===== src/rtl/sync_bus_sampler_pkg.sv =====
// Shared constants and FSM encoding for the bus sampler and its synchronizer.
package sync_bus_sampler_pkg;

  localparam int SYNC_LATENCY = 2;

  typedef enum logic {
    ST_IDLE    = 1'b0,
    ST_PENDING = 1'b1
  } state_e;

endpackage


===== src/rtl/synchronizer.sv =====
// Multi-flop synchronizer for an asynchronous bus; all stages clear on reset.
module synchronizer
  import sync_bus_sampler_pkg::*;
#(
  parameter int WIDTH = 8
) (
  input  logic             clock,
  input  logic             reset,
  input  logic [WIDTH-1:0] d,
  output logic [WIDTH-1:0] q
);

  logic [WIDTH-1:0] stage [SYNC_LATENCY];

  always_ff @(posedge clock or negedge reset) begin
    if (!reset) begin
      for (int i = 0; i < SYNC_LATENCY; i++) stage[i] <= '0;
    end else begin
      stage[0] <= d;
      for (int i = 1; i < SYNC_LATENCY; i++) stage[i] <= stage[i-1];
    end
  end

  assign q = stage[SYNC_LATENCY-1];

endmodule


===== src/rtl/sync_bus_sampler.sv =====
// Synchronizes an async bus, qualifies values stable for STABLE_CYCLES clocks and
// delivers each qualified change once; drops that arrive while a value is pending set overrun.
module sync_bus_sampler
  import sync_bus_sampler_pkg::*;
#(
  parameter int WIDTH         = 8,
  parameter int STABLE_CYCLES = 4,
  parameter int CNT_WIDTH     = 8
) (
  input  logic                 clock,
  input  logic                 reset,
  input  logic [WIDTH-1:0]     in_data,
  output logic [WIDTH-1:0]     out_data,
  output logic                 out_valid,
  input  logic                 out_ready,
  output logic                 overrun,
  input  logic                 overrun_clear,
  output logic [CNT_WIDTH-1:0] change_count,
  output state_e               fsm_state
);

  // Handshake: out_data is offered while out_valid=1 and is held constant until a
  // rising edge sees out_valid & out_ready; out_ready with out_valid=0 has no effect.

  localparam int STAB_W = (STABLE_CYCLES < 1) ? 1 : $clog2(STABLE_CYCLES + 1);
  localparam logic [STAB_W-1:0] STAB_MAX = STAB_W'(STABLE_CYCLES);

  logic [WIDTH-1:0]  sync_data;
  logic [WIDTH-1:0]  cand;
  logic [WIDTH-1:0]  last;
  logic [STAB_W-1:0] cnt;
  logic              qualified;
  state_e            state;

  synchronizer #(.WIDTH(WIDTH)) u_sync (
    .clock (clock),
    .reset (reset),
    .d     (in_data),
    .q     (sync_data)
  );

  // cnt saturates so a value that stays put keeps qualifying without wrapping.
  always_ff @(posedge clock or negedge reset) begin
    if (!reset) begin
      cand <= '0;
      cnt  <= '0;
    end else if (sync_data != cand) begin
      cand <= sync_data;
      cnt  <= '0;
    end else if (cnt != STAB_MAX) begin
      cnt <= cnt + 1'b1;
    end
  end

  assign qualified = (cnt == STAB_MAX) && (cand != last);

  // last records the newest qualified value, delivered or dropped, so a later
  // return to it is not reported twice.
  always_ff @(posedge clock or negedge reset) begin
    if (!reset) begin
      state        <= ST_IDLE;
      out_data     <= '0;
      out_valid    <= 1'b0;
      last         <= '0;
      overrun      <= 1'b0;
      change_count <= '0;
    end else begin
      if (overrun_clear) overrun <= 1'b0;
      case (state)
        ST_IDLE: begin
          if (qualified) begin
            out_data  <= cand;
            last      <= cand;
            out_valid <= 1'b1;
            state     <= ST_PENDING;
          end
        end
        ST_PENDING: begin
          if (out_ready) begin
            out_valid    <= 1'b0;
            change_count <= change_count + 1'b1;
            state        <= ST_IDLE;
          end else if (qualified && (cand != out_data)) begin
            overrun <= 1'b1;
            last    <= cand;
          end
        end
        default: state <= ST_IDLE;
      endcase
    end
  end

  assign fsm_state = state;

endmodule

===== config.mk =====
export PLATFORM = asap7
export DESIGN_NAME = sync_bus_sampler
export DESIGN_NICKNAME = d
export VERILOG_FILES = /design/src/rtl/sync_bus_sampler_pkg.sv /design/src/rtl/synchronizer.sv /design/src/rtl/sync_bus_sampler.sv
export SDC_FILE = /design/constraint.sdc
export NUM_CORES = 1
export LEC_CHECK = 0
export BUFFER_PORTS_ARGS = -buffer_cell BUFx2_ASAP7_75t_R
export CORE_MARGIN = 1
export CORE_UTILIZATION = 35
export CORNER = TC
export CTS_CLUSTER_DIAMETER = 40
export DETAILED_ROUTE_END_ITERATION = 8
export HOLD_SLACK_MARGIN = 5.0
export PLACE_DENSITY_LB_ADDON = 0.08
export SYNTH_ARGS = -nofsm -noshare
export SYNTH_HDL_FRONTEND = slang
export SYNTH_HIERARCHICAL = 1
export SYNTH_MINIMUM_KEEP_SIZE = 0
export SYNTH_SLANG_ARGS = --single-unit

===== constraint.sdc =====
# times in ps, capacitances in fF
create_clock -name clock -period 300 [get_ports clock]
set_input_delay 0 -clock clock [delete_from_list [all_inputs] [get_ports clock]]
set_output_delay 0 -clock clock [all_outputs]
set_load 3 [all_outputs]

===== asap7_excerpts/config.mk =====
# Some lines of asap7/config.mk
# A value set with ?= is a default, which the design's own settings replace.
export DONT_USE_CELLS          = *x1p*_ASAP7* *xp*_ASAP7*
export DONT_USE_CELLS          += SDF* ICG*
export IO_PLACER_H             ?= M4
export IO_PLACER_V             ?= M5
export MIN_ROUTING_LAYER       ?= M2
export MIN_CLK_ROUTING_LAYER   ?= M4
export MAX_ROUTING_LAYER       ?= M7

===== asap7_excerpts/tech.lef =====
# Some lines of asap7/lef/asap7_tech_1x_201209.lef
LAYER M1
  TYPE ROUTING ;
  DIRECTION VERTICAL ;
  PITCH 0.036 ;
  WIDTH 0.018 ;
END M1
LAYER M2
  TYPE ROUTING ;
  DIRECTION HORIZONTAL ;
  WIDTH 0.018 ;
  PITCH 0.045 0.036 ;
END M2
LAYER M3
  TYPE ROUTING ;
  DIRECTION VERTICAL ;
  PITCH 0.036 ;
  WIDTH 0.018 ;
END M3
LAYER M4
  TYPE ROUTING ;
  DIRECTION HORIZONTAL ;
  PITCH 0.048 ;
  WIDTH 0.024 ;
END M4
LAYER M5
  TYPE ROUTING ;
  DIRECTION VERTICAL ;
  PITCH 0.048 ;
  WIDTH 0.024 ;
END M5
LAYER M6
  TYPE ROUTING ;
  DIRECTION HORIZONTAL ;
  PITCH 0.064 ;
  WIDTH 0.032 ;
END M6
LAYER M7
  TYPE ROUTING ;
  DIRECTION VERTICAL ;
  PITCH 0.064 ;
  WIDTH 0.032 ;
  TYPE ROUTING ;
  DIRECTION VERTICAL ;
END M7
# Some lines of asap7/lef/asap7sc7p5t_28_R_1x_220121a.lef
SITE asap7sc7p5t
  CLASS CORE ;
  SIZE 0.054 BY 0.270 ;
END asap7sc7p5t

===== asap7_excerpts/setRC.tcl =====
# Some lines of asap7/setRC.tcl
# Resistance in kohm and capacitance in fF, per um of wire. Final timing uses extracted values instead.
set_layer_rc -layer M2 -resistance 4.62311E-02 -capacitance 1.84542E-01
set_layer_rc -layer M3 -resistance 3.63251E-02 -capacitance 1.53955E-01
set_layer_rc -layer M4 -resistance 2.03083E-02 -capacitance 1.89434E-01
set_layer_rc -layer M5 -resistance 1.93005E-02 -capacitance 1.71593E-01
set_layer_rc -layer M6 -resistance 1.18619E-02 -capacitance 1.76146E-01
set_layer_rc -layer M7 -resistance 1.25311E-02 -capacitance 1.47030E-01
set_wire_rc -signal -resistance 3.23151E-02 -capacitance 1.73323E-01
set_wire_rc -clock -resistance 5.13971E-02 -capacitance 1.44549E-01

===== asap7_excerpts/cells.lib =====
/* Excerpt of the cell library that the flow read, with its values unchanged. Cells: for some kinds
   of gate, the type with the most total area after synthesis (run 1). It also covers part of the
   worst setup path after layout (run 1). Delay tables are given for some arcs of that path, cut to
   the rows and columns near its slews and loads. Where several tables fit an arc's edges, the
   slowest sets its delay; tables that set no delay on this path are left out. All files have the
   units and conditions of the first. Everything else is left out. */
/* asap7/lib/NLDM/asap7sc7p5t_AO_RVT_TT_nldm_211120.lib.gz */
library (asap7sc7p5t_AO_RVT_TT_nldm_211120) {
  delay_model : table_lookup;
  capacitive_load_unit (1,ff);
  leakage_power_unit : "1pW";
  time_unit : "1ps";
  voltage_unit : "1V";
  input_threshold_pct_fall : 50;
  input_threshold_pct_rise : 50;
  nom_temperature : 25;
  nom_voltage : 0.7;
  output_threshold_pct_fall : 50;
  output_threshold_pct_rise : 50;
  slew_lower_threshold_pct_fall : 10;
  slew_lower_threshold_pct_rise : 10;
  slew_upper_threshold_pct_fall : 90;
  slew_upper_threshold_pct_rise : 90;
  operating_conditions (PVT_0P7V_25C) {
    process : 1;
    temperature : 25;
    voltage : 0.7;
  }
  lu_table_template (delay_template_7x7_x1) {
    variable_1 : input_net_transition;
    variable_2 : total_output_net_capacitance;
  }
  cell (AOI21x1_ASAP7_75t_R) {
    area : 0.11664;
    leakage_power () {
      value : 126.959;
    }
    pin (Y) {
      direction : output;
      function : "(!A1 * !B) + (!A2 * !B)";
      max_capacitance : 23.04;
      timing () {
        related_pin : "B";
        timing_sense : negative_unate;
        timing_type : combinational;
        when : "(A1 * !A2)";
        cell_rise (delay_template_7x7_x1) {
          index_1 ("10, 20, 40");
          index_2 ("0.72, 1.44, 2.88");
          values ( \
            "11.7541, 14.7002, 20.4118", \
            "14.8806, 17.9231, 23.5692", \
            "19.17, 23.2923, 30.0869" \
          );
        }
      }
    }
    pin (A1) {
      direction : input;
      capacitance : 1.11252;
      rise_capacitance : 1.09883;
      fall_capacitance : 1.11252;
    }
    pin (A2) {
      direction : input;
      capacitance : 0.963289;
      rise_capacitance : 0.963289;
      fall_capacitance : 0.962465;
    }
    pin (B) {
      direction : input;
      capacitance : 1.13437;
      rise_capacitance : 1.13437;
      fall_capacitance : 1.1324;
    }
  }
}
/* asap7/lib/NLDM/asap7sc7p5t_OA_RVT_TT_nldm_211120.lib.gz */
library (asap7sc7p5t_OA_RVT_TT_nldm_211120) {
  lu_table_template (delay_template_7x7_x1) {
    variable_1 : input_net_transition;
    variable_2 : total_output_net_capacitance;
  }
  cell (OA211x2_ASAP7_75t_R) {
    area : 0.11664;
    pin (Y) {
      direction : output;
      function : "(A1 * B * C) + (A2 * B * C)";
      max_capacitance : 92.16;
      timing () {
        related_pin : "A2";
        timing_sense : positive_unate;
        timing_type : combinational;
        cell_fall (delay_template_7x7_x1) {
          index_1 ("20, 40, 80");
          index_2 ("5.76, 11.52");
          values ( \
            "46.1009, 56.8596", \
            "52.7151, 63.1819", \
            "63.9327, 74.7721" \
          );
        }
      }
    }
    pin (A1) {
      direction : input;
      capacitance : 0.488092;
      rise_capacitance : 0.483123;
      fall_capacitance : 0.488092;
    }
    pin (A2) {
      direction : input;
      capacitance : 0.516908;
      rise_capacitance : 0.516651;
      fall_capacitance : 0.516908;
    }
    pin (B) {
      direction : input;
      capacitance : 0.393812;
      rise_capacitance : 0.393812;
      fall_capacitance : 0.387549;
    }
    pin (C) {
      direction : input;
      capacitance : 0.404454;
      rise_capacitance : 0.404454;
      fall_capacitance : 0.395856;
    }
  }
}
/* asap7/lib/NLDM/asap7sc7p5t_SEQ_RVT_TT_nldm_220123.lib */
library (asap7sc7p5t_SEQ_RVT_TT_nldm_220123) {
  lu_table_template (delay_template_7x7) {
    variable_1 : input_net_transition;
    variable_2 : total_output_net_capacitance;
  }
  cell (DFFASRHQNx1_ASAP7_75t_R) {
    area : 0.37908;
    leakage_power () {
      value : 288.555;
    }
    pin (QN) {
      direction : output;
      function : "IQN";
      max_capacitance : 46.08;
      timing () {
        related_pin : "CLK";
        timing_sense : non_unate;
        timing_type : rising_edge;
        cell_fall (delay_template_7x7) {
          index_1 ("40, 80, 160");
          index_2 ("1.44, 2.88, 5.76");
          values ( \
            "68.8819, 77.9739, 91.4094", \
            "77.1001, 86.1947, 99.6339", \
            "88.3227, 97.4044, 110.844" \
          );
        }
      }
    }
    pin (CLK) {
      direction : input;
      capacitance : 0.462899;
      rise_capacitance : 0.462899;
      fall_capacitance : 0.461096;
    }
    pin (D) {
      direction : input;
      capacitance : 0.561679;
      rise_capacitance : 0.561679;
      fall_capacitance : 0.558755;
    }
    pin (RESETN) {
      direction : input;
      capacitance : 0.73979;
      rise_capacitance : 0.73979;
      fall_capacitance : 0.737324;
    }
    pin (SETN) {
      direction : input;
      capacitance : 1.07945;
      rise_capacitance : 1.07724;
      fall_capacitance : 1.07945;
    }
    ff (IQN,IQNN) {
      clear : "!SETN";
      clocked_on : "CLK";
      next_state : "!D";
      preset : "!RESETN";
    }
  }
}
/* asap7/lib/NLDM/asap7sc7p5t_SIMPLE_RVT_TT_nldm_211120.lib.gz */
library (asap7sc7p5t_SIMPLE_RVT_TT_nldm_211120) {
  lu_table_template (delay_template_7x7_x1) {
    variable_1 : input_net_transition;
    variable_2 : total_output_net_capacitance;
  }
  cell (AND3x1_ASAP7_75t_R) {
    area : 0.08748;
    pin (Y) {
      direction : output;
      function : "(A * B * C)";
      max_capacitance : 46.08;
      timing () {
        related_pin : "C";
        timing_sense : positive_unate;
        timing_type : combinational;
        cell_fall (delay_template_7x7_x1) {
          index_1 ("10, 20, 40");
          index_2 ("0.72, 1.44, 2.88");
          values ( \
            "17.0598, 19.7513, 24.6789", \
            "20.4921, 23.1757, 28.1149", \
            "25.9776, 28.7748, 33.8401" \
          );
        }
      }
    }
    pin (A) {
      direction : input;
      capacitance : 0.589755;
      rise_capacitance : 0.589102;
      fall_capacitance : 0.589755;
    }
    pin (B) {
      direction : input;
      capacitance : 0.553015;
      rise_capacitance : 0.553015;
      fall_capacitance : 0.541101;
    }
    pin (C) {
      direction : input;
      capacitance : 0.55229;
      rise_capacitance : 0.55229;
      fall_capacitance : 0.539277;
    }
  }
  cell (OR4x1_ASAP7_75t_R) {
    area : 0.10206;
    pin (Y) {
      direction : output;
      function : "(A) + (B) + (C) + (D)";
      max_capacitance : 46.08;
      timing () {
        related_pin : "D";
        timing_sense : positive_unate;
        timing_type : combinational;
        cell_fall (delay_template_7x7_x1) {
          index_1 ("5, 10, 20, 40");
          index_2 ("0.72, 1.44, 2.88, 5.76");
          values ( \
            "36.674, 40.7448, 47.3437, 58.3922", \
            "37.6846, 41.7428, 48.3407, 59.393", \
            "39.549, 43.6281, 50.2253, 61.2706", \
            "42.9612, 47.0284, 53.5922, 64.6341" \
          );
        }
      }
    }
    pin (A) {
      direction : input;
      capacitance : 0.596175;
      rise_capacitance : 0.596175;
      fall_capacitance : 0.592498;
    }
    pin (B) {
      direction : input;
      capacitance : 0.551855;
      rise_capacitance : 0.541074;
      fall_capacitance : 0.551855;
    }
    pin (C) {
      direction : input;
      capacitance : 0.547777;
      rise_capacitance : 0.537029;
      fall_capacitance : 0.547777;
    }
    pin (D) {
      direction : input;
      capacitance : 0.567232;
      rise_capacitance : 0.554792;
      fall_capacitance : 0.567232;
    }
  }
  cell (XOR2x2_ASAP7_75t_R) {
    area : 0.16038;
    leakage_power () {
      value : 239.295;
    }
    pin (Y) {
      direction : output;
      function : "(A * !B) + (!A * B)";
      max_capacitance : 92.16;
      timing () {
        related_pin : "A";
        timing_sense : positive_unate;
        timing_type : combinational;
        when : "!B";
        cell_fall (delay_template_7x7_x1) {
          index_1 ("40, 80");
          index_2 ("1.44, 2.88, 5.76");
          values ( \
            "37.2892, 40.904, 46.8308", \
            "47.2866, 51.0769, 57.1851" \
          );
        }
      }
    }
    pin (A) {
      direction : input;
      capacitance : 0.920837;
      rise_capacitance : 0.839147;
      fall_capacitance : 0.920837;
    }
    pin (B) {
      direction : input;
      capacitance : 0.972031;
      rise_capacitance : 0.972031;
      fall_capacitance : 0.964337;
    }
  }
}

* The excerpt's cells in the synthesized netlist (run 1)
** Instances and area
- DFFASRHQNx1 :: number 54, area 20.470 sq um
- XOR2x2 :: number 25, area 4.010 sq um
- AOI21x1 :: number 16, area 1.866 sq um
- AND3x1 :: number 10, area 0.875 sq um
- OR4x1 :: number 5, area 0.510 sq um
- OA211x2 :: number 3, area 0.350 sq um
- other types (21) :: number 98, area 7.946 sq um
- total :: number 211, area 36.027 sq um

* Slew, load and delay along the final worst setup path (run 1)
Extracted parasitics: loads include the wires, and delays are computed at the effective capacitance, not at the whole load.
** Launch
- Kind :: register to register
- Launch clock arrival :: 58.9 ps
** Arc by arc
- DFFASRHQNx1 :: arc CLK->QN, edges rise->fall, input wire delay 0.0 ps, input slew 49.5 ps, fanout 4, load capacitance 4.31 fF, arc delay 86.3 ps, arrival at the output 145.3 ps
- XOR2x2 :: arc A->Y, edges fall->fall, input wire delay 0.4 ps, input slew 49.7 ps, fanout 1, load capacitance 0.70 fF, arc delay 37.8 ps, arrival at the output 183.5 ps
- OR4x1 :: arc D->Y, edges fall->fall, input wire delay 0.1 ps, input slew 10.1 ps, fanout 3, load capacitance 2.45 fF, arc delay 46.3 ps, arrival at the output 229.8 ps
- OA211x2 :: arc A2->Y, edges fall->fall, input wire delay 0.3 ps, input slew 26.7 ps, fanout 9, load capacitance 7.50 fF, arc delay 50.8 ps, arrival at the output 280.9 ps
- AND3x1 :: arc C->Y, edges fall->fall, input wire delay 1.3 ps, input slew 37.8 ps, fanout 1, load capacitance 1.45 fF, arc delay 28.1 ps, arrival at the output 310.4 ps
- AOI21x1 :: arc B->Y, edges fall->rise, input wire delay 0.2 ps, input slew 14.4 ps, fanout 1, load capacitance 0.74 fF, arc delay 13.2 ps, arrival at the output 323.7 ps
** At the end point
- Data arrival time :: 323.8 ps
- Data required time :: 338.5 ps
- Slack :: 14.7 ps

==> impl_metrics.env, run 1 <==
export IMPL_grt_max_degree=32
export IMPL_grt_overflow=0
export IMPL_report_final_slew_viol_count=0
export IMPL_yosysMostFrequentCell="DFFASRHQNx1"
export IMPL_drive_above_1_share_pct=48.4
export IMPL_wl_m4_um=28
export IMPL_skew_ps=7.16
export IMPL_synth_top_area_share_pct=56.8
export IMPL_ys_seq_area_share_pct=56.8
export IMPL_reg2reg_from="cand[0]"
export IMPL_hold_ws_ps=13.3
export IMPL_setup_tns_final_ps=0
export IMPL_period_needed_ps=285
export IMPL_critPathCaptureType="flip-flop"
export IMPL_max_slew_margin_pct=54.7
export IMPL_max_stage_delay_ps=86
export IMPL_fin_crit_sh_pct=95.1
export IMPL_drtAntennaViolNets=0
export IMPL_fin_ws_ps=14.7
export IMPL_hold_class="input pin to async pin"
export IMPL_cts_sinks=54
export IMPL_ys_warn_count=33
export IMPL_critPathMaxFanout=9
export IMPL_setup_violations=0
export IMPL_max_freq_mhz=3510
export IMPL_timing_critical_path_buf_inv=0
export IMPL_hpwlAfterDp_um=385
export IMPL_cp_top_family="flip-flops"
export IMPL_h_tree_depth=2
export IMPL_rr_worst_depth=5
export IMPL_port_buffers=30
export IMPL_gp_congestion=0.526
export IMPL_cts_buffer_depth=2
export IMPL_crit_slowest_cell="DFFASRHQNx1"
export IMPL_vias=2104
export IMPL_power_mw=0.333
export IMPL_area_growth_synth_to_final_pct=29.5
export IMPL_startpoint_type="flip-flop"
export IMPL_ys_types=27
export IMPL_grt_usage_pct=5.03
export IMPL_synth_async_reset_ratio_pct=100
export IMPL_fp_dieH_um=12.1
export IMPL_yosysTopAreaCell="DFFASRHQNx1"
export IMPL_clock_root_buffer="BUFx2"
export IMPL_reg2reg_slack_ps=15
export IMPL_fp_coreArea_um2=101
export IMPL_synth_main_ff_cell="DFFASRHQNx1"
export IMPL_final_nets=354
export IMPL_peakVddDrop_mv=2.36
export IMPL_drc_errors=0
export IMPL_fill_cells=520
export IMPL_design_die_area_um2=148
export IMPL_routed_wl_um=563
export IMPL_path_clk_slew_ps=49
export IMPL_grt_pass1_wl_um=951
export IMPL_start_util_pct=35.7
export IMPL_cts_made_buffers=5
export IMPL_p_leak_nw=32.0
export IMPL_post_place_ws_ps=11.7
export IMPL_rsz0062_at_grt="false"
export IMPL_drtPass1Iterations=2
export IMPL_synth_area_top_cells="DFFASRHQNx1 (57%), XOR2x2 (11%), AOI21x1 (5.2%), BUFx2 (3.4%), INVx3 (3.2%)"
export IMPL_cp_cell_sequence="XOR2x2 > OR4x1 > OA211x2 > AND3x1 > AOI21x1"
export IMPL_worstSetupPathType="flip-flop to flip-flop"
export IMPL_hold_violations=0
export IMPL_dr_wl_m3_um=275
export IMPL_wl_m2_um=242
export IMPL_syn_avg_cell_area_um2=0.171
export IMPL_yosys_register_bits=54
export IMPL_critPathRequiredTime_ps=339
export IMPL_arrival_ps=324
export IMPL_wl_per_cell_um=1.35
export IMPL_syn_area_um2=36.0
export IMPL_ioPinCount=31
export IMPL_die_w_um=12.1
export IMPL_clock_latency_ps=59
export IMPL_synthCells=211
export IMPL_reg2reg_to="last[5]"
export IMPL_num_rows=37
export IMPL_worst_pin_slew_ps=145
export IMPL_via_per_inst=5.05
export IMPL_tritoncts="built"
export IMPL_drt_iter0_markers=29
export IMPL_synthTopCellsByCount="DFFASRHQNx1 (54), XOR2x2 (25), INVx1 (22), BUFx2 (17)"
export IMPL_status="completed"
export IMPL_antenna_cells=0
export IMPL_cap_violations=0
export IMPL_power_density_nw_per_um2=7140
export IMPL_grt_pass1_vias=2051
## registers in the layout, indices dropped and copies added, names as in the netlist, 3 cells and up
name and cells:
cand 8, change_count 8, cnt 3, last 8
out_data 8, u_sync/q 8, u_sync/stage 8
## layout make-up
class / instances / area [um2] / share of cell area, %
flip-flops and latches: 54 / 20.5 / 43.9
clock buffers: 7 / 0.773 / 1.66
repair buffers: 91 / 6.81 / 14.6
inverters: 39 / 2.19 / 4.69
multi-input cells: 97 / 11.8 / 25.3
tie cells: 54 / 2.36 / 5.06
clock inverters: 1 / 0.0729 / 0.156
well taps: 74 / 2.16 / 4.63
## worst reg2reg max path: stages, from the launching register on
cell and delay [ps]:
DFFASRHQNx1 86, XOR2x2 38, OR4x1 46, OA211x2 51, AND3x1 29, AOI21x1 13
## report_power, final
part | switching (mW) | internal (mW)
Clock | 0.0677 | 0.0465
Combinational | 0.0232 | 0.0277
Sequential | 0.00712 | 0.161
## cells in the final DEF (no fill, tap or decap), drive strengths merged
| cell | count |
|---|---|
| XNOR2 | 7 |
| AO21 | 2 |
| OR5 | 1 |
| AND2 | 11 |
| AO22 | 1 |
| DFFASRHQN | 54 |
| BUF | 98 |
| OA211 | 3 |
| OR3 | 4 |
| NAND2 | 2 |
| AND4 | 2 |
| AND3 | 10 |
| INV | 40 |
| OA21 | 2 |
| AND5 | 1 |
| NOR2 | 2 |
| OAI21 | 3 |
| XOR2 | 25 |
| AOI21 | 16 |
| OR4 | 5 |
| TIEHI | 54 |
## metrics by stage
| stage | cell area [um2] | std cells | util, % |
|---|---|---|---|
| 2_1_floorplan | 38.3 | 263 | - |
| 3_5_place_dp | 41.8 | 354 | 41.4 |
| 6_report | 46.7 | 417 | 46.2 |
| 3_3_place_gp | 41.8 | 354 | 41.4 |
| 4_1_cts | 46.5 | 415 | 46.1 |
| 5_1_grt | 46.7 | 417 | 46.2 |
## logic make-up after synthesis
logic type      share of synthesized area [%]
buf+inv                                  10.2
flops                                    56.8
simple gates                             10.0
xor+xnor                                 14.2
compound gates                           8.54
other cells                             0.243
## worst max path at each step
stage	from	endpoint	slack [ps]	depth (start not counted)
after detailed placement	cand[6]	last[5]	12	5
after CTS	cand[6]	last[5]	6	5
final	cand[0]	last[5]	15	5
after floorplan	cand[0]	last[5]	32	6
after global placement	cand[6]	last[5]	13	5
after global routing	cand[4]	last[5]	5	5
## routing by layer
metal  vias to the layer above  global-route usage (%)  share of wire, %
M3                          59                    9.84                49
M1                         845                       -                 -
M5                           0                    1.61               3.0
M6                           0                       0                 0
M4                          18                    1.72               5.0
M2                        1182                    11.6                43
M7                           -                       0                 0
## timing repair
item                                   in CTS  in global routing
resized for setup                           0                  1
setup endpoints to repair                   0                  5
endpoints found under the hold margin      43                  0
hold buffers                               53                  0
setup buffers                               0                  2
No activity file was read; power rests on OpenSTA's default activity.
==> run 2, diff against run 1 <==
--- a/config.mk
+++ b/config.mk
@@ -5,8 +5,9 @@
 export SDC_FILE = /design/constraint.sdc
 export NUM_CORES = 1
 export LEC_CHECK = 0
+export ABC_AREA = 0
 export BUFFER_PORTS_ARGS = -buffer_cell BUFx2_ASAP7_75t_R
-export CORE_MARGIN = 1
+export CORE_MARGIN = 3
 export CORE_UTILIZATION = 35
 export CORNER = TC
 export CTS_CLUSTER_DIAMETER = 40
==> run 2 against run 1 <==
Against the previous run:
- combinational power up 3%
- critical path depth up 2
- final cell count up 0.96%
- sequential power about the same
- setup slack worse by 6.6 ps
- non-clock buffer count up 5
- core utilization up 1.6 points
- total power down 6.0%
- clock skew up 1.7 ps
- clock power down 18%
- critical endpoint is now last[1]
==> impl_metrics.env, run 2 (synthesis gave the netlist of run 1 again) <==
export IMPL_grt_pass1_wl_um=1000
export IMPL_setup_violations=0
export IMPL_startpoint_type="flip-flop"
export IMPL_drtPass1Iterations=2
export IMPL_p_int_mw=0.212
export IMPL_cp_cell_sequence="BUFx3 > XOR2x2 > OR4x1 > OA211x2 > NAND2x2 > BUFx6f > AOI21x1"
export IMPL_layout_commonest_cell="BUFx2"
export IMPL_clock_latency_ps=62
export IMPL_port_buffers=30
export IMPL_status="completed"
export IMPL_cts_made_buffers=5
export IMPL_holdPathEnd="u_sync/stage[12]"
export IMPL_place_area_um2=41.7
export IMPL_via_per_inst=5.16
export IMPL_fp_dieH_um=16.1
export IMPL_worst_pin_slew_ps=177
export IMPL_power_frac_seq_pct=53.6
export IMPL_switching_share_pct=32.4
export IMPL_grt_usage_pct=2.98
export IMPL_die_w_um=16.1
export IMPL_hpwlAfterDp_um=437
export IMPL_wl_m2_um=263
export IMPL_wl_m4_um=53
export IMPL_max_freq_mhz=3430
export IMPL_area_growth_synth_to_final_pct=30.3
export IMPL_hold_ws_ps=13.0
export IMPL_layout_common_cells="BUFx2 (86), DFFASRHQNx1 (54), TIEHIx1 (54)"
export IMPL_worstSetupPathType="flip-flop to flip-flop"
export IMPL_gp_congestion=0.512
export IMPL_stdcell_area_um2=46.9
export IMPL_reg2reg_from="cand[3]"
export IMPL_tritoncts="built"
export IMPL_vias=2171
export IMPL_max_slew_margin_pct=44.8
export IMPL_pwr_share_clk_pct=29.7
export IMPL_dr_wl_m3_um=296
export IMPL_peakVddDrop_mv=2.20
export IMPL_skew_ps=8.84
export IMPL_power_mw=0.313
export IMPL_reg2reg_to="last[1]"
export IMPL_clock_root_buffer="BUFx2"
export IMPL_grt_overflow=0
export IMPL_pwr_share_comb_pct=16.7
export IMPL_start_util_pct=36.7
export IMPL_design_die_area_um2=261
export IMPL_max_stage_delay_ps=85
export IMPL_drt_iter0_markers=43
export IMPL_grt_pass1_vias=2033
export IMPL_drive_above_1_share_pct=49.3
export IMPL_power_density_nw_per_um2=6670
export IMPL_cap_violations=0
export IMPL_critPathMaxFanout=8
export IMPL_final_nets=360
export IMPL_power_switching_mw=0.102
export IMPL_hold_path_depth=6
export IMPL_drc_errors=0
export IMPL_reg2reg_slack_ps=8
export IMPL_period_needed_ps=292
export IMPL_hp_start="in_data[4]"
export IMPL_rr_worst_depth=7
export IMPL_crit_slowest_cell="DFFASRHQNx1"
export IMPL_fin_ws_ps=8.14
export IMPL_cts_sinks=54
export IMPL_h_tree_depth=2
export IMPL_routed_wl_um=627
export IMPL_report_final_slew_viol_count=0
export IMPL_critPathRequiredTime_ps=357
export IMPL_critPathCaptureType="flip-flop"
export IMPL_grt_max_degree=55
export IMPL_arrival_ps=349
export IMPL_fp_coreArea_um2=98.2
export IMPL_antenna_cells=0
export IMPL_p_leak_nw=32.6
export IMPL_hold_class="input pin to flip-flop"
export IMPL_drtAntennaViolNets=0
export IMPL_ioPinCount=31
export IMPL_post_place_ws_ps=10.2
export IMPL_cts_buffer_depth=2
export IMPL_num_rows=36
export IMPL_wl_per_cell_um=1.49
export IMPL_hold_violations=0
export IMPL_fin_crit_sh_pct=97.3
export IMPL_path_clk_slew_ps=54
==> run 2: changes by cell type in the layout (fill, tap and decap cells not counted), sizes merged <==
cell,delta
BUF,+3
OA211,+1
INV,+2
==> run 2: metal layers <==
layer | global-route usage (%) | share of wire, %
M7 | 0 | 0
M5 | 0.665 | 2.2
M4 | 1.52 | 8.5
M2 | 6.66 | 42
M6 | 0 | 0
M3 | 5.67 | 47
==> run 2: area by class of cell <==
type,instances,area (um2)
Clock buffer,5,0.365
Clock inverter,3,0.248
Fill cell,507,51.2
Inverter,39,2.19
Multi-Input combinational cell,98,11.9
Sequential cell,54,20.5
Tap cell,72,2.10
Tie cell,54,2.36
Timing Repair Buffer,96,7.28
==> run 2: worst max path at each step <==
stage	from	endpoint	slack (ps)	depth (start not counted)
finish	cand[3]	last[1]	8	7
global route	cand[3]	last[1]	-2	7
global placement	cand[6]	last[1]	11	5
CTS	cand[3]	last[1]	0.9	5
floorplan	cand[0]	last[5]	32	6
detailed placement	cand[6]	last[5]	10	5
==> run 2: timing repair <==
action                                 in CTS  in global routing
resized for setup                           0                  1
hold buffers                               50                  1
endpoints found under the hold margin      66                  1
pin swaps                                   0                  2
cloned                                      0                  1
setup endpoints to repair                   1                  8
setup buffers                               2                  6
==> run 2: worst max-delay path: cells and delay by family (launching register included) <==
kind / cells / cell delay (ps)
flops: 1 / 85
simple gates: 2 / 61
compound gates: 2 / 57
buf+inv: 2 / 53
xor+xnor: 1 / 26
==> run 2: power groups by stage <==
stage / sequential [mW] / combinational [mW] / clock (mW)
2_1_floorplan: 0.174 / 0.0291 / 0
3_3_place_gp: 0.174 / 0.0393 / 0
3_5_place_dp: 0.174 / 0.0394 / 0
4_1_cts: 0.168 / 0.0506 / 0.0968
5_1_grt: 0.169 / 0.0555 / 0.102
6_report: 0.168 / 0.0524 / 0.0930
==> run 2: metrics by stage <==
stage / setup TNS [ps] / utilization [%] / std cells
floorplan: 0 / - / 263
global placement: 0 / 42.5 / 353
detailed placement: 0 / 42.5 / 353
CTS: 0 / 47.0 / 413
global route: -1.88 / 47.8 / 421
finish: 0 / 47.8 / 421
==> run 3, diff against run 2 <==
--- a/config.mk
+++ b/config.mk
@@ -14,6 +14,7 @@
 export DETAILED_ROUTE_END_ITERATION = 8
 export HOLD_SLACK_MARGIN = 5.0
 export PLACE_DENSITY_LB_ADDON = 0.08
+export RECOVER_POWER = 25
 export SYNTH_ARGS = -nofsm -noshare
 export SYNTH_HDL_FRONTEND = slang
 export SYNTH_HIERARCHICAL = 1
==> run 3 against run 2 <==
Against the previous run:
- clock skew unchanged
- highest routed layer unchanged
- critical endpoint unchanged
- largest power group unchanged
- global-route usage stayed put
- total power about the same
==> impl_metrics.env, run 3 (synthesis gave the netlist of run 1 again) <==
export IMPL_peakVddDrop_mv=2.20
export IMPL_worstSetupPathType="flip-flop to flip-flop"
export IMPL_place_area_um2=41.7
export IMPL_die_w_um=16.1
export IMPL_dr_wl_m3_um=296
export IMPL_worst_pin_slew_ps=247
export IMPL_critPathMaxFanout=8
export IMPL_antenna_cells=0
export IMPL_grt_max_degree=55
export IMPL_clock_root_buffer="BUFx2"
export IMPL_power_mw=0.313
export IMPL_cp_top_family="flip-flops"
export IMPL_setup_violations=0
export IMPL_timing_critical_path_buf_inv=2
export IMPL_hpwlAfterDp_um=437
export IMPL_drtPass1Iterations=2
export IMPL_clock_latency_ps=62
export IMPL_critPathRequiredTime_ps=357
export IMPL_report_final_slew_viol_count=0
export IMPL_skew_ps=8.84
export IMPL_drive_above_1_share_pct=49.3
export IMPL_grt_pass1_wl_um=1000
export IMPL_final_nets=360
export IMPL_cts_buffer_depth=2
export IMPL_cts_made_buffers=5
export IMPL_stdcell_area_um2=46.9
export IMPL_path_clk_slew_ps=54
export IMPL_crit_slowest_cell="DFFASRHQNx1"
export IMPL_cp_cell_sequence="BUFx3 > XOR2x2 > OR4x1 > OA211x2 > NAND2x2 > BUFx6f > AOI21x1"
export IMPL_p_leak_nw=32.5
export IMPL_grt_overflow=0
export IMPL_grt_usage_pct=2.98
export IMPL_gp_congestion=0.512
export IMPL_ioPinCount=31
export IMPL_wl_m2_um=263
export IMPL_max_slew_margin_pct=22.7
export IMPL_routed_wl_um=627
export IMPL_drc_errors=0
export IMPL_num_rows=36
export IMPL_status="completed"
export IMPL_fp_dieH_um=16.1
export IMPL_hold_class="input pin to flip-flop"
export IMPL_startpoint_type="flip-flop"
export IMPL_via_per_inst=5.16
export IMPL_cts_sinks=54
export IMPL_cap_violations=0
export IMPL_port_buffers=30
export IMPL_fill_cells=508
export IMPL_wl_per_cell_um=1.49
export IMPL_wl_m4_um=53
export IMPL_critPathCaptureType="flip-flop"
export IMPL_fp_coreArea_um2=98.2
export IMPL_start_util_pct=36.7
export IMPL_fin_crit_sh_pct=97.3
export IMPL_area_growth_synth_to_final_pct=30.3
export IMPL_drt_iter0_markers=39
export IMPL_h_tree_depth=2
export IMPL_period_needed_ps=292
export IMPL_vias=2171
export IMPL_setup_tns_final_ps=0
export IMPL_hold_violations=0
export IMPL_max_stage_delay_ps=85
export IMPL_arrival_ps=349
export IMPL_multi_input_area_um2=11.9
export IMPL_design_die_area_um2=261
export IMPL_grt_pass1_vias=2033
export IMPL_layout_common_cells="BUFx2 (87), DFFASRHQNx1 (54), TIEHIx1 (54)"
export IMPL_layout_commonest_cell="BUFx2"
export IMPL_tritoncts="built"
export IMPL_max_freq_mhz=3430
export IMPL_power_density_nw_per_um2=6670
export IMPL_drtAntennaViolNets=0
export IMPL_register_area_um2=20.5
run 3: cell types whose count changed in the layout (fill, tap and decap cells not counted):
cell   change
BUFx3      -1
BUFx2      +1
run 3: worst min-delay path, cell delays in order:
cell,delay [ps]
BUFx2,15
BUFx2,17
BUFx2,17
BUFx2,17
BUFx2,17
BUFx2,17
run 3: what timing repair did:
item	4_1_cts	5_1_grt
setup endpoints to repair	1	8
cloned	0	1
hold endpoints to repair	66	1
pin swaps	0	2
setup buffers	2	6
hold buffers	50	1
resized for setup	0	1
run 3: path summary, 6_finish.rpt:
path                             startpoint          endpoint  slack [ps]  cells after the start
setup / recovery                    cand[3]           last[1]           8                      7
hold / removal                   in_data[4]  u_sync/stage[12]          13                      6
setup reg to reg                    cand[3]           last[1]           8                      7
hold reg to reg            u_sync/stage[13]       u_sync/q[5]          41                      1
max in group asynchronous             reset           cand[2]         203                      5
min in group asynchronous             reset   change_count[2]          38                      5
run 3: routing by layer:
metal  vias up  track usage (%)  part of all wire (%)
M3          75             5.67                    47
M4          17             1.52                   8.5
M5           0            0.665                   2.2
M7           -                0                     0
M6           0                0                     0
M1         860                -                     -
M2        1219             6.66                    42
run 3: area by class of cell:
| class | instances | share of cell area (%) |
|---|---|---|
| inverters | 39 | 4.66 |
| clock buffers | 5 | 0.777 |
| repair buffers | 96 | 15.5 |
| tie cells | 54 | 5.03 |
| multi-input cells | 98 | 25.4 |
| clock inverters | 3 | 0.528 |
| well taps | 72 | 4.47 |
| flip-flops and latches | 54 | 43.6 |
run 3: stage by stage:
stage	utilization, %	setup WS, ps	hold slack [ps]	cells
detailed placement	42.5	10.2	5.55	353
finish	47.8	8.14	13.0	421
global route	47.8	-1.88	7.78	421
CTS	47.0	0.864	9.08	413
global placement	42.5	10.7	5.44	353
floorplan	-	31.5	-21.2	263
run 3: report_power, final:
group / switching (mW) / internal [mW] / total (mW)
clock network: 0.0709 / 0.0221 / 0.0930
logic: 0.0238 / 0.0285 / 0.0523
registers: 0.00684 / 0.161 / 0.168
total: 0.102 / 0.212 / 0.313
